$ cat src/rtl/stream_pkg.sv
// Shared types and helpers for the stream arbiter slice.
package stream_pkg;

    localparam int unsigned DEFAULT_DATA_WIDTH = 8;

    typedef enum logic [0:0] {
        IDLE   = 1'b0,
        LOCKED = 1'b1
    } arb_state_t;

    function automatic int unsigned clog2(input int unsigned value);
        int unsigned result;
        result = 0;
        for (longint unsigned w = 1; w < longint'(value); w = w << 1) begin
            result++;
        end
        return result;
    endfunction

endpackage

$ cat src/rtl/stream_pipe_reg.sv
// One-entry valid/ready output register; payload holds while stalled.
module stream_pipe_reg #(
    parameter int unsigned WIDTH = 1
) (
    input  logic             clk,
    input  logic             rst_n,
    input  logic             in_valid,
    output logic             in_ready,
    input  logic [WIDTH-1:0] in_data,
    output logic             out_valid,
    output logic [WIDTH-1:0] out_data,
    input  logic             out_ready
);

    logic             valid_q;
    logic [WIDTH-1:0] data_q;

    // Accept whenever the slot is empty or being drained this cycle.
    assign in_ready = ~valid_q | out_ready;

    always_ff @(posedge clk or negedge rst_n) begin
        if (!rst_n) begin
            valid_q <= 1'b0;
            data_q  <= '0;
        end else if (in_valid && in_ready) begin
            valid_q <= 1'b1;
            data_q  <= in_data;
        end else if (out_ready) begin
            valid_q <= 1'b0;
        end
    end

    assign out_valid = valid_q;
    assign out_data  = data_q;

endmodule

$ cat src/rtl/stream_packet_arbiter.sv
// Packet-atomic round-robin arbiter sharing one registered stream source.
module stream_packet_arbiter
    import stream_pkg::*;
#(
    parameter  int unsigned N_SINKS    = 4,
    parameter  int unsigned DATA_WIDTH = DEFAULT_DATA_WIDTH,
    localparam int unsigned ID_WIDTH   = (N_SINKS > 1) ? clog2(N_SINKS) : 1
) (
    input  logic                          sys_clk,
    input  logic                          sys_rst_n,
    input  logic [N_SINKS-1:0]            sink_valid,
    input  logic [N_SINKS-1:0]            sink_last,
    input  logic [N_SINKS*DATA_WIDTH-1:0] sink_data,
    output logic [N_SINKS-1:0]            sink_ready,
    output logic                          source_valid,
    output logic                          source_last,
    output logic [DATA_WIDTH-1:0]         source_data,
    output logic [ID_WIDTH-1:0]           source_id,
    input  logic                          source_ready,
    output logic                          busy
);

    localparam int unsigned PAYLOAD_WIDTH = DATA_WIDTH + ID_WIDTH + 1;

    arb_state_t state_q, state_d;

    logic [ID_WIDTH-1:0]      grant_q, grant_d;
    logic [ID_WIDTH-1:0]      rr_ptr_q, rr_ptr_d;
    logic [ID_WIDTH-1:0]      rr_pick;
    logic                     rr_found;
    int unsigned              rr_idx;

    logic                     pipe_in_ready;
    logic                     beat_valid;
    logic                     beat_last;
    logic [DATA_WIDTH-1:0]    beat_data;
    logic [PAYLOAD_WIDTH-1:0] pipe_in_payload;
    logic [PAYLOAD_WIDTH-1:0] pipe_out_payload;

    // First requester scanning from one past the previous packet's owner.
    always_comb begin
        rr_pick  = rr_ptr_q;
        rr_found = 1'b0;
        rr_idx   = 0;
        for (int unsigned i = 1; i <= N_SINKS; i++) begin
            rr_idx = (32'(rr_ptr_q) + i) % N_SINKS;
            if (!rr_found && sink_valid[rr_idx]) begin
                rr_found = 1'b1;
                rr_pick  = ID_WIDTH'(rr_idx);
            end
        end
    end

    assign beat_last = sink_last[grant_q];
    assign beat_data = sink_data[grant_q*DATA_WIDTH +: DATA_WIDTH];

    always_comb begin
        state_d    = state_q;
        grant_d    = grant_q;
        rr_ptr_d   = rr_ptr_q;
        sink_ready = '0;
        beat_valid = 1'b0;
        unique case (state_q)
            IDLE: begin
                if (rr_found) begin
                    grant_d = rr_pick;
                    state_d = LOCKED;
                end
            end
            LOCKED: begin
                sink_ready[grant_q] = pipe_in_ready;
                beat_valid          = sink_valid[grant_q];
                if (beat_valid && pipe_in_ready && beat_last) begin
                    rr_ptr_d = grant_q;
                    state_d  = IDLE;
                end
            end
            default: state_d = IDLE;
        endcase
    end

    always_ff @(posedge sys_clk or negedge sys_rst_n) begin
        if (!sys_rst_n) begin
            state_q  <= IDLE;
            grant_q  <= '0;
            rr_ptr_q <= ID_WIDTH'(N_SINKS - 1);
        end else begin
            state_q  <= state_d;
            grant_q  <= grant_d;
            rr_ptr_q <= rr_ptr_d;
        end
    end

    assign pipe_in_payload = {beat_last, grant_q, beat_data};

    stream_pipe_reg #(
        .WIDTH(PAYLOAD_WIDTH)
    ) u_out_reg (
        .clk      (sys_clk),
        .rst_n    (sys_rst_n),
        .in_valid (beat_valid),
        .in_ready (pipe_in_ready),
        .in_data  (pipe_in_payload),
        .out_valid(source_valid),
        .out_data (pipe_out_payload),
        .out_ready(source_ready)
    );

    assign {source_last, source_id, source_data} = pipe_out_payload;
    assign busy = (state_q == LOCKED);

endmodule

$ cat config.mk
export PLATFORM = asap7
export DESIGN_NAME = stream_packet_arbiter
export DESIGN_NICKNAME = d
export VERILOG_FILES = /design/src/rtl/stream_pkg.sv /design/src/rtl/stream_pipe_reg.sv /design/src/rtl/stream_packet_arbiter.sv
export SDC_FILE = /design/constraint.sdc
export NUM_CORES = 1
export LEC_CHECK = 0
export CELL_PAD_IN_SITES_DETAIL_PLACEMENT = 1
export CELL_PAD_IN_SITES_GLOBAL_PLACEMENT = 2
export CORE_ASPECT_RATIO = 1.1
export CORE_MARGIN = 1.5
export CORE_UTILIZATION = 36
export CORNER = WC
export DETAILED_ROUTE_END_ITERATION = 10
export DONT_BUFFER_PORTS = 1
export PLACE_DENSITY = 0.77
export SLEW_MARGIN = 10
export SYNTH_ARGS = -nofsm -noshare
export SYNTH_HDL_FRONTEND = slang
export SYNTH_SLANG_ARGS = --single-unit
$ cat constraint.sdc
# times in ps, capacitances in fF
create_clock -name sys_clk -period 430 [get_ports sys_clk]
set_input_delay 43 -clock sys_clk [delete_from_list [all_inputs] [get_ports sys_clk]]
set_output_delay 43 -clock sys_clk [all_outputs]
set_load 2 [all_outputs]
**Yosys cells after proc, flatten, opt, wreduce, memory -nomap -nowiden**

Cells that the tools add are included.

- Add/subtract/negate cells: 4
- Order comparisons: 6
- Shifts and indexed selects: 1
- Muxes and demuxes: 29
- Bitwise logic cells: 4
- Reductions and logical operators: 13

Operators by type and width:

| operator | number |
|---|---|
| $shiftx 32x6->8 | 1 |
| $mux 1 | 16 |
| $lt 2x3->1 const B | 5 |
| $bmux 1 s2 | 6 |
| $mux 2 | 4 |
| $logic_and 1x1->1 | 7 |
| $add 2x1->2 const B | 2 |
| $add 2x2->2 const B | 2 |
| $and 4x4->4 | 1 |
| $mux 4 | 1 |
| $reduce_and 2->1 | 2 |
| $logic_not 1->1 | 3 |
| $demux 1 s2 | 1 |
| $ge 2x1->1 const B | 1 |
| $not 1->1 | 2 |
| $pmux 1 s2 | 1 |
| $reduce_bool 2->1 | 1 |
| $or 1x1->1 | 1 |

- Register bits: 17

**Longest topological paths before layout**

Gate-level depths: netlist of run 1.

- Word-level depth: 15
- Depth in mapped cells: 7
- Gate-level depth less buffers: 5

**By module**

A second synthesis of run 1 with hierarchy kept.

- Cells, all modules: 176
- Area, all modules: 20.427 um2

By module, submodules not included:

| module | times used | cells an instance | area each (um2) | sequential area each (um2) |
|---|---|---|---|---|
| stream_packet_arbiter | 1 | 120 | 12.028 | 1.895 |
| stream_pipe_reg | 1 | 56 | 8.398 | 4.549 |

**Least setup slack after synthesis of run 1**

Ideal clock, no wire load.

- Path kind: reg2reg
- Start point: register grant_q[0]
- End point: register u_out_reg.data_q[0], in the netlist u_out_reg.out_data[0]
- Setup time: 38.5 ps
- Data arrival time: 341.4 ps
- Required time: 391.5 ps
- Path slack: 50.1 ps
- Cell stages (with the launch flop): 7
- Cells stage by stage: DFFASRHQNx1 BUFx6f OR3x1 OA22x2 BUFx6f OR3x1 OAI21x1

- Word-level cells in the longest chain between the ends: 4

Ends and longest elaborated chain:

| item | RTL line | source |
|---|---|---|
| from (decl) | stream_packet_arbiter.sv:27 | `logic [ID_WIDTH-1:0] grant_q, grant_d;` |
| from (signal assigned) | stream_packet_arbiter.sv:89 | `grant_q <= grant_d;` |
| branches (longest 4 deep; another with $shiftx 32x6->8) | - |  |
| to (signal assigned) | stream_pipe_reg.sv:27 | `data_q <= in_data;` |
| to (decl) | stream_pipe_reg.sv:16 | `logic [WIDTH-1:0] data_q;` |

Parallel ways; which one is timed is not known. The select of a mux whose other input is x is not followed.
A chain may end at the register's enable or synchronous reset.

**Final worst setup path of run 1**

- Start point: register state_q, in the netlist busy
- End point: register u_out_reg.data_q[9], in the netlist u_out_reg.out_data[9]

- Word-level cells in the longest chain between the ends: 2

Ends and longest elaborated chain:

| item | RTL line | source |
|---|---|---|
| from (decl) | stream_packet_arbiter.sv:25 | `arb_state_t state_q, state_d;` |
| from (signal assigned) | stream_packet_arbiter.sv:88 | `state_q <= state_d;` |
| $mux 1 | stream_packet_arbiter.sv:63 | `unique case (state_q)` |
| $logic_and 1x1->1 | stream_pipe_reg.sv:25 | `end else if (in_valid && in_ready) begin` |

Every way passes these cells.

==> results of run 1 <==
==> registers in the layout, indices dropped and copies added (netlist names) <==
name                 flops
grant_q                  2
u_out_reg.out_data      11
rr_ptr_q                 2
busy                     1
u_out_reg.out_valid      1
==> final cells by class <==
type	count	area share, %
multi-input cells	97	45.4
flip-flops and latches	17	30.2
inverters	38	7.84
well taps	54	7.37
repair buffers	9	3.75
tie cells	17	3.48
clock buffers	4	1.98
==> critical path, stage by stage, from the launching register on <==
cell         delay (ps)
DFFASRHQNx1         128
OR3x1                74
OA22x2               74
INVx2                58
OA21x2               48
==> per-stage QoR <==
step                      instance area [um2]  std cells
after detailed placement                 20.7        229
after global placement                   20.7        229
after global routing                     21.4        236
final                                    21.4        236
after CTS                                21.4        236
after floorplan                          19.6        178
==> worst paths after layout <==
kind | slack (ps) | startpoint | cells past startpoint | endpoint
worst max-delay path | 14 | busy$_DFF_PN0_ | 4 | u_out_reg.out_data[9]$_DFFE_PN0P_
worst min-delay path | 4 | sys_rst_n | 2 | u_out_reg.out_data[6]$_DFFE_PN0P_
worst max register to register | 14 | busy$_DFF_PN0_ | 4 | u_out_reg.out_data[9]$_DFFE_PN0P_
worst min register to register | 82 | u_out_reg.out_data[5]$_DFFE_PN0P_ | 1 | u_out_reg.out_data[5]$_DFFE_PN0P_
max in group asynchronous | 354 | sys_rst_n | 2 | rr_ptr_q[1]$_DFFE_PN1P_
min in group sys_clk | 16 | sink_valid[0] | 3 | u_out_reg.out_data[8]$_DFFE_PN0P_
==> layer usage <==
metal	up-vias	part of all wire, %	GRT usage [%]
M2	748	40	11.3
M1	551	-	-
M7	-	0	0
M5	0	7.7	3.05
M6	0	0	0
M4	28	10	2.61
M3	84	42	9.19
==> cells in the mapped netlist <==
master / count
BUFx6f: 4
INVx2: 1
OA22x2: 3
AND4x1: 2
OR2x2: 3
DFFASRHQNx1: 17
TIEHIx1: 1
OA21x2: 9
NOR2x1: 7
AO22x1: 1
NAND2x1: 21
AO21x1: 7
AND2x2: 2
OAI21x1: 8
AOI21x1: 1
OA211x2: 17
BUFx2: 3
BUFx4f: 2
AO221x1: 1
OR3x1: 14
AO32x1: 1
INVx1: 37
==> cells by family after synthesis <==
group / share of synthesized area (%)
compound gates: 28.5
flops: 34.1
simple gates: 22.8
other cells: 0.231
buf+inv: 14.3
==> repair_timing <==
action                                 4_1_cts  5_1_grt
hold buffers                                 3        0
endpoints found under the hold margin       18        0
setup buffers                                0        0
==> power groups by stage <==
stage	clock network [mW]	registers [mW]	logic, mW
final	0.0247	0.0810	0.165
after floorplan	0	0.0778	0.161
after detailed placement	0	0.0823	0.167
after CTS	0.0248	0.0812	0.168
after global placement	0	0.0820	0.164
after global routing	0.0264	0.0825	0.175
==> cells in the final DEF, fill, tap and decap left out, drive strengths merged, types with 7 or more instances in the layout <==
cell type   n
INV        38
NAND2      21
OA211      17
DFFASRHQN  17
TIEHI      17
OR3        14
BUF        13
OA21        9
OAI21       8
NOR2        7
AO21        7
==> impl_metrics.yaml, run 1 <==
timing:
  finalCritPeriodShare_pct: 96.8
  finClkSkew_ps: 8.04
  period_minus_slack_ps: 416
  fin_tns_setup_ps: 0
  worst_slack_ps: 13.9
  final_max_slew_viol_count: 0
  hold_viol_final: 0
  slew_headroom_pct: 62.2
  max_clock_freq_ghz: 2.40
  rsz0062_at_grt: "no"
  holdWs_ps: 4.26
  setup_violations: 0
  tightest_slew_ps: 121
routing:
  drt_first_pass_iters: 4
  drt_wl_total_um: 453
  post_drt_wl_per_cell_um: 1.92
  drtAntennaViolNets: 0
  wl_m4_um: 46
  vias: 1411
  m2_length_um: 180
  wl_m3_um: 191
  via_per_inst: 5.98
  drc: 0
  drt-initial-drc-count: 11
floorplan:
  coreArea_um2: 50.0
  rows: 27
  ios: 60
  die_w_um: 9.91
  die-area_um2: 105
  die_h_um: 10.6
  start_util_pct: 37.8
pwr:
  pwr-share-clk_pct: 9.1
  seqPwrFrac_pct: 29.9
  ir_drop_mv: 2.01
  sw_frac_of_total_pct: 42.3
  combPwrFrac_pct: 61.0
  power_density_mw_per_mm2: 12700
  p_total_mw: 0.271
  power_switching_mw: 0.115
  power.internal_mw: 0.156
  leakagePower_nw: 179
setup_path:
  start_kind: "register"
  path_max_fanout: 15
  worst-setup-path-type: "reg -> reg"
  worstSetupEndpointType: "register"
  cp.required_ps: 467
  cp.arrival_ps: 453
yosys:
  synth_seq_cells: 17
  seq_area_frac_synth_pct: 34.1
  avgSynthCellArea_um2: 0.117
  synth_top_area_share_pct: 34.1
  yosys-top-cells-area: "DFFASRHQNx1, OA211x2, NAND2x1"
  yosys.area.top_type: "DFFASRHQNx1"
  yosysWarnings: 1
  syn_area_um2: 18.9
  synth_cells: 162
  ys_types: 22
global_route:
  overflow: 0
  grt_pass1_vias: 1389
  grtUsageTotal_pct: 5.28
  grt_max_degree: 19
  grt_pass1_wl_um: 701
layout:
  syn_to_final_growth_pct: 13.0
  regArea_um2: 6.44
  nets: 226
  fill_cells: 354
  drive_above_1_share_pct: 26.4
  final_util_pct: 42.8
  multi_input_area_um2: 9.71
  diodes: 0
clock_network:
  root_buffer: "BUFx2"
  cts_inserted_buffers: 3
  cts_sinks: 17
  cts_resized: 0
  clkTransAtPathRegs_ps: 50
  cts_tree: "built"
  htreeDepth: 1
  clockBufferDepth: 2
  clk_latency_ps: 67
placed_design:
  hpwl_um: 396
  finalWeightedCongestion: 0.515
  dp_slack_ps: 20.0
  port_buffers: 0
run:
  drv_cap: 0
hold_path:
  hp-class: "in -> async"
outcome:
  status: "complete, no violations"
No activity file was read; power rests on OpenSTA's default activity.
==> run 2: changes to the inputs <==
--- a/config.mk
+++ b/config.mk
@@ -14,6 +14,7 @@
 export DETAILED_ROUTE_END_ITERATION = 10
 export DONT_BUFFER_PORTS = 1
 export PLACE_DENSITY = 0.77
+export REMOVE_ABC_BUFFERS = 1
 export SLEW_MARGIN = 10
 export SYNTH_ARGS = -nofsm -noshare
 export SYNTH_HDL_FRONTEND = slang
==> impl_metrics.yaml, run 2 (synthesis results as in run 1) <==
run:
  drv_cap: 0
setup_path:
  crit_start: "grant_q[1]$_DFFE_PN0P_"
  cp.required_ps: 387
  rrSetupSlack_ps: 30
  start_kind: "register"
  reg2reg_to: "u_out_reg.out_data[8]$_DFFE_PN0P_"
  worstSetupEndpointType: "primary output"
  path_max_fanout: 13
  reg2reg_depth: 5
  endpoint: "sink_ready[1]"
  worst-setup-path-type: "reg -> out"
  cp.arrival_ps: 368
  rr_startpoint: "u_out_reg.out_valid$_DFFE_PN0P_"
timing:
  setup_violations: 0
  hold_viol_final: 0
  tightest_slew_ps: 120
  rsz0062_at_grt: "no"
  finClkSkew_ps: 6.30
  holdWs_ps: 3.63
  max_clock_freq_ghz: 2.43
  finalCritPeriodShare_pct: 95.6
  period_minus_slack_ps: 411
  slew_headroom_pct: 62.5
  final_max_slew_viol_count: 0
global_route:
  use_m3_pct: 9.99
  use_m4_pct: 2.99
  busiest_layer: "M2"
  overflow: 0
  grt_pass1_wl_um: 719
  grt_util_m2_pct: 10.2
  grt_pass1_vias: 1519
  grt_max_degree: 27
  grtUsageTotal_pct: 5.32
clock_network:
  cts_sinks: 17
  clockBufferDepth: 2
  root_buffer: "BUFx2"
  cts_inserted_buffers: 3
  cts_tree: "built"
  clk_latency_ps: 68
  clkTransAtPathRegs_ps: 53
  htreeDepth: 1
layout:
  nets: 227
  drive_above_1_share_pct: 26.8
  diodes: 0
  mostFrequentLayoutCell: "INVx1"
  mostFrequentLayoutCells: "INVx1, NAND2x1, OA211x2, DFFASRHQNx1, TIEHIx1"
  syn_to_final_growth_pct: 12.3
  largest_reg_flops: 11
floorplan:
  die_w_um: 9.91
  die-area_um2: 105
  ios: 60
  start_util_pct: 37.8
  coreArea_um2: 50.0
  rows: 27
  die_h_um: 10.6
pwr:
  p_total_mw: 0.264
  power_density_mw_per_mm2: 12400
  leakagePower_nw: 176
  ir_drop_mv: 2.45
routing:
  wl_m4_um: 48
  wl_m3_um: 200
  via_per_inst: 6.04
  drt-initial-drc-count: 42
  vias: 1432
  drtAntennaViolNets: 0
  drt_first_pass_iters: 2
  drt_wl_total_um: 449
  post_drt_wl_per_cell_um: 1.89
  drc: 0
  m2_length_um: 159
placed_design:
  port_buffers: 0
  finalWeightedCongestion: 0.523
  hpwl_um: 378
outcome:
  status: "complete, no violations"
hold_path:
  hp-class: "in -> async"
[run 2: cell count changes in the layout (fill, tap and decap cells not counted)]
cell	delta
BUFx10	-1
BUFx2	+1
BUFx3	+2
BUFx6f	-2
INVx2	-1
INVx3	+1
INVx4	+1
[run 2: worst min-delay path by stage]
stage | from | to | slack [ps] | cells after the start
floorplan | sys_rst_n | rr_ptr_q[0]$_DFFE_PN1P_ | 0.2 | 0
global placement | sys_rst_n | rr_ptr_q[0]$_DFFE_PN1P_ | 4 | 0
detailed placement | sys_rst_n | rr_ptr_q[1]$_DFFE_PN1P_ | 4 | 0
CTS | sys_rst_n | u_out_reg.out_valid$_DFFE_PN0P_ | 4 | 2
global route | sys_rst_n | u_out_reg.out_data[9]$_DFFE_PN0P_ | 2 | 2
finish | sys_rst_n | u_out_reg.out_valid$_DFFE_PN0P_ | 4 | 2
[run 2: layout make-up]
type	instances	area, um2
Clock inverter	1	0.0875
Sequential cell	17	6.44
Tap cell	54	1.57
Clock buffer	3	0.219
Fill cell	363	28.8
Timing Repair Buffer	10	0.758
Tie cell	17	0.744
Inverter	38	1.69
Multi-Input combinational cell	97	9.71
[run 2: critical path, cell delays in order (launching register included)]
cell         delay [ps]
DFFASRHQNx1         130
BUFx3                63
INVx1                30
BUFx2                43
NOR2x1               32
[run 2: report_power, final]
part	leakage, nW	internal (mW)	total (mW)	switching (mW)
Sequential	41.9	0.0652	0.0789	0.0136
Combinational	130	0.0765	0.165	0.0886
Clock	4.24	0.00660	0.0194	0.0128
Total	176	0.148	0.264	0.115
[run 2: routing by layer]
layer,vias to the layer above,part of all wire [%]
M7,-,0
M6,0,0
M5,0,9.1
M4,31,11
M3,88,45
M2,760,35
M1,553,-
[run 2: repair_timing]
action | 4_1_cts | 5_1_grt
hold endpoints to repair | 18 | 0
hold buffers | 3 | 0
setup buffers | 0 | 1
endpoints found under the setup margin | 0 | 3
resized for setup | 0 | 1
[run 2: metrics by stage]
stage                     utilization (%)  cell area, um2  worst slack (ps)  cells  setup TNS, ps
after detailed placement             41.2            20.6              13.7    229              0
after global placement               41.2            20.6              18.4    229              0
after floorplan                         -            18.6              -120    169          -1784
after CTS                            42.3            21.1              6.49    236              0
final                                42.5            21.2              18.7    237              0
after global routing                 42.5            21.2              2.69    237              0
==> run 3: changes to the inputs <==
==> constraint.sdc (replaced) <==
# times in ps, capacitances in fF
create_clock -name sys_clk -period 430 [get_ports sys_clk]
set_input_delay 0 -clock sys_clk [delete_from_list [all_inputs] [get_ports sys_clk]]
set_output_delay 0 -clock sys_clk [all_outputs]
set_load 2 [all_outputs]
==> impl_metrics.yaml, run 3 (synthesis results as in run 1) <==
global_route:
  use_m4_pct: 2.88
  grt_pass1_wl_um: 843
  grt_util_m2_pct: 11.6
  grt_max_degree: 27
  use_m3_pct: 12.7
  busiest_layer: "M3"
  grt_pass1_vias: 1843
  overflow: 0
  grtUsageTotal_pct: 6.21
placed_design:
  place_area_um2: 20.6
  hpwl_um: 378
  finalWeightedCongestion: 0.523
  placedCellCount: 229
  port_buffers: 0
floorplan:
  die-area_um2: 105
  rows: 27
  start_util_pct: 37.8
  die_w_um: 9.91
  coreArea_um2: 50.0
  die_h_um: 10.6
  ios: 60
routing:
  vias: 1702
  via_per_inst: 5.75
  drc: 0
  drt_wl_total_um: 519
  post_drt_wl_per_cell_um: 1.75
  drt-initial-drc-count: 31
  drt_first_pass_iters: 4
  drtAntennaViolNets: 0
timing:
  finalCritPeriodShare_pct: 95.8
  setup_violations: 0
  rsz0062_at_grt: "no"
  tightest_slew_ps: 126
  final_max_slew_viol_count: 0
  holdWs_ps: 2.81
  slew_headroom_pct: 60.7
  max_clock_freq_ghz: 2.43
  finClkSkew_ps: 6.22
  fin_tns_setup_ps: 0
  hold_viol_final: 0
  period_minus_slack_ps: 412
layout:
  nets: 286
  stdcell_count: 296
  mostFrequentLayoutCell: "BUFx2"
  syn_to_final_growth_pct: 35.2
  diodes: 0
  largest_reg_flops: 11
  mostFrequentLayoutCells: "BUFx2, INVx1, NAND2x1"
  regArea_um2: 6.44
  multi_input_area_um2: 9.71
  fill_cells: 406
  drive_above_1_share_pct: 44.6
  final_cell_area_um2: 25.6
setup_path:
  start_kind: "register"
  worstSetupEndpointType: "register"
  worst-setup-path-type: "reg -> reg"
  cp.required_ps: 476
  path_max_fanout: 15
  rrSetupSlack_ps: 18
  cp.arrival_ps: 458
pwr:
  power_density_mw_per_mm2: 11500
  ir_drop_mv: 2.65
  p_total_mw: 0.294
  leakagePower_nw: 239
clock_network:
  cts_sinks: 17
  root_buffer: "BUFx2"
  cts_setup_buffers: 0
  clkTransAtPathRegs_ps: 53
  htreeDepth: 1
  clk_latency_ps: 68
  clockBufferDepth: 2
  cts_tree: "built"
  cts_inserted_buffers: 3
hold_path:
  hp-class: "in -> reg"
outcome:
  status: "complete, no violations"
run:
  drv_cap: 0
==> run 3: report_power, final <==
part	switching, mW	total [mW]	internal [mW]
clock network	0.0130	0.0196	0.00661
logic	0.0964	0.194	0.0979
registers	0.0148	0.0800	0.0652
total	0.124	0.294	0.170
==> run 3: worst paths after layout <==
| kind | to | start | cells past startpoint |
|---|---|---|---|
| worst max-delay path | u_out_reg.out_data[3]$_DFFE_PN0P_ | grant_q[0]$_DFFE_PN0P_ | 6 |
| worst min-delay path | grant_q[0]$_DFFE_PN0P_ | sink_valid[0] | 4 |
| worst max register to register | u_out_reg.out_data[3]$_DFFE_PN0P_ | grant_q[0]$_DFFE_PN0P_ | 6 |
| worst min register to register | u_out_reg.out_data[3]$_DFFE_PN0P_ | u_out_reg.out_data[3]$_DFFE_PN0P_ | 1 |
| max in group asynchronous | rr_ptr_q[0]$_DFFE_PN1P_ | sys_rst_n | 4 |
| min in group asynchronous | grant_q[1]$_DFFE_PN0P_ | sys_rst_n | 4 |
==> run 3: per-stage QoR <==
step / worst slack (ps) / util [%]
after CTS: 6.49 / 51.0
after floorplan: -120 / -
after global routing: 1.96 / 51.2
after detailed placement: 13.7 / 41.2
after global placement: 18.4 / 41.2
final: 17.9 / 51.2
==> run 3: layer usage <==
metal | vias up | wire length [um]
M7 | - | 0
M3 | 89 | 247
M2 | 911 | 178
M1 | 671 | -
M6 | 0 | 0
M5 | 0 | 43
M4 | 31 | 49
==> run 3: final cells by class <==
type | instances | share of cell area, %
multi-input cells | 97 | 38.0
flip-flops and latches | 17 | 25.2
repair buffers | 69 | 19.9
inverters | 38 | 6.67
well taps | 54 | 6.16
tie cells | 17 | 2.91
clock buffers | 3 | 0.855
clock inverters | 1 | 0.342
==> run 3: worst max-delay path, stage by stage, from the launching register on <==
cell and delay [ps]:
DFFASRHQNx1 119, INVx1 27, OR3x1 64, OA22x2 79, OR3x1 56, BUFx2 32, OAI21x1 11
==> run 3: repair_timing <==
action / 4_1_cts / 5_1_grt
hold endpoints to repair: 31 / 0
hold buffers: 63 / 0
resized for setup: 0 / 4
endpoints found under the setup margin: 0 / 10
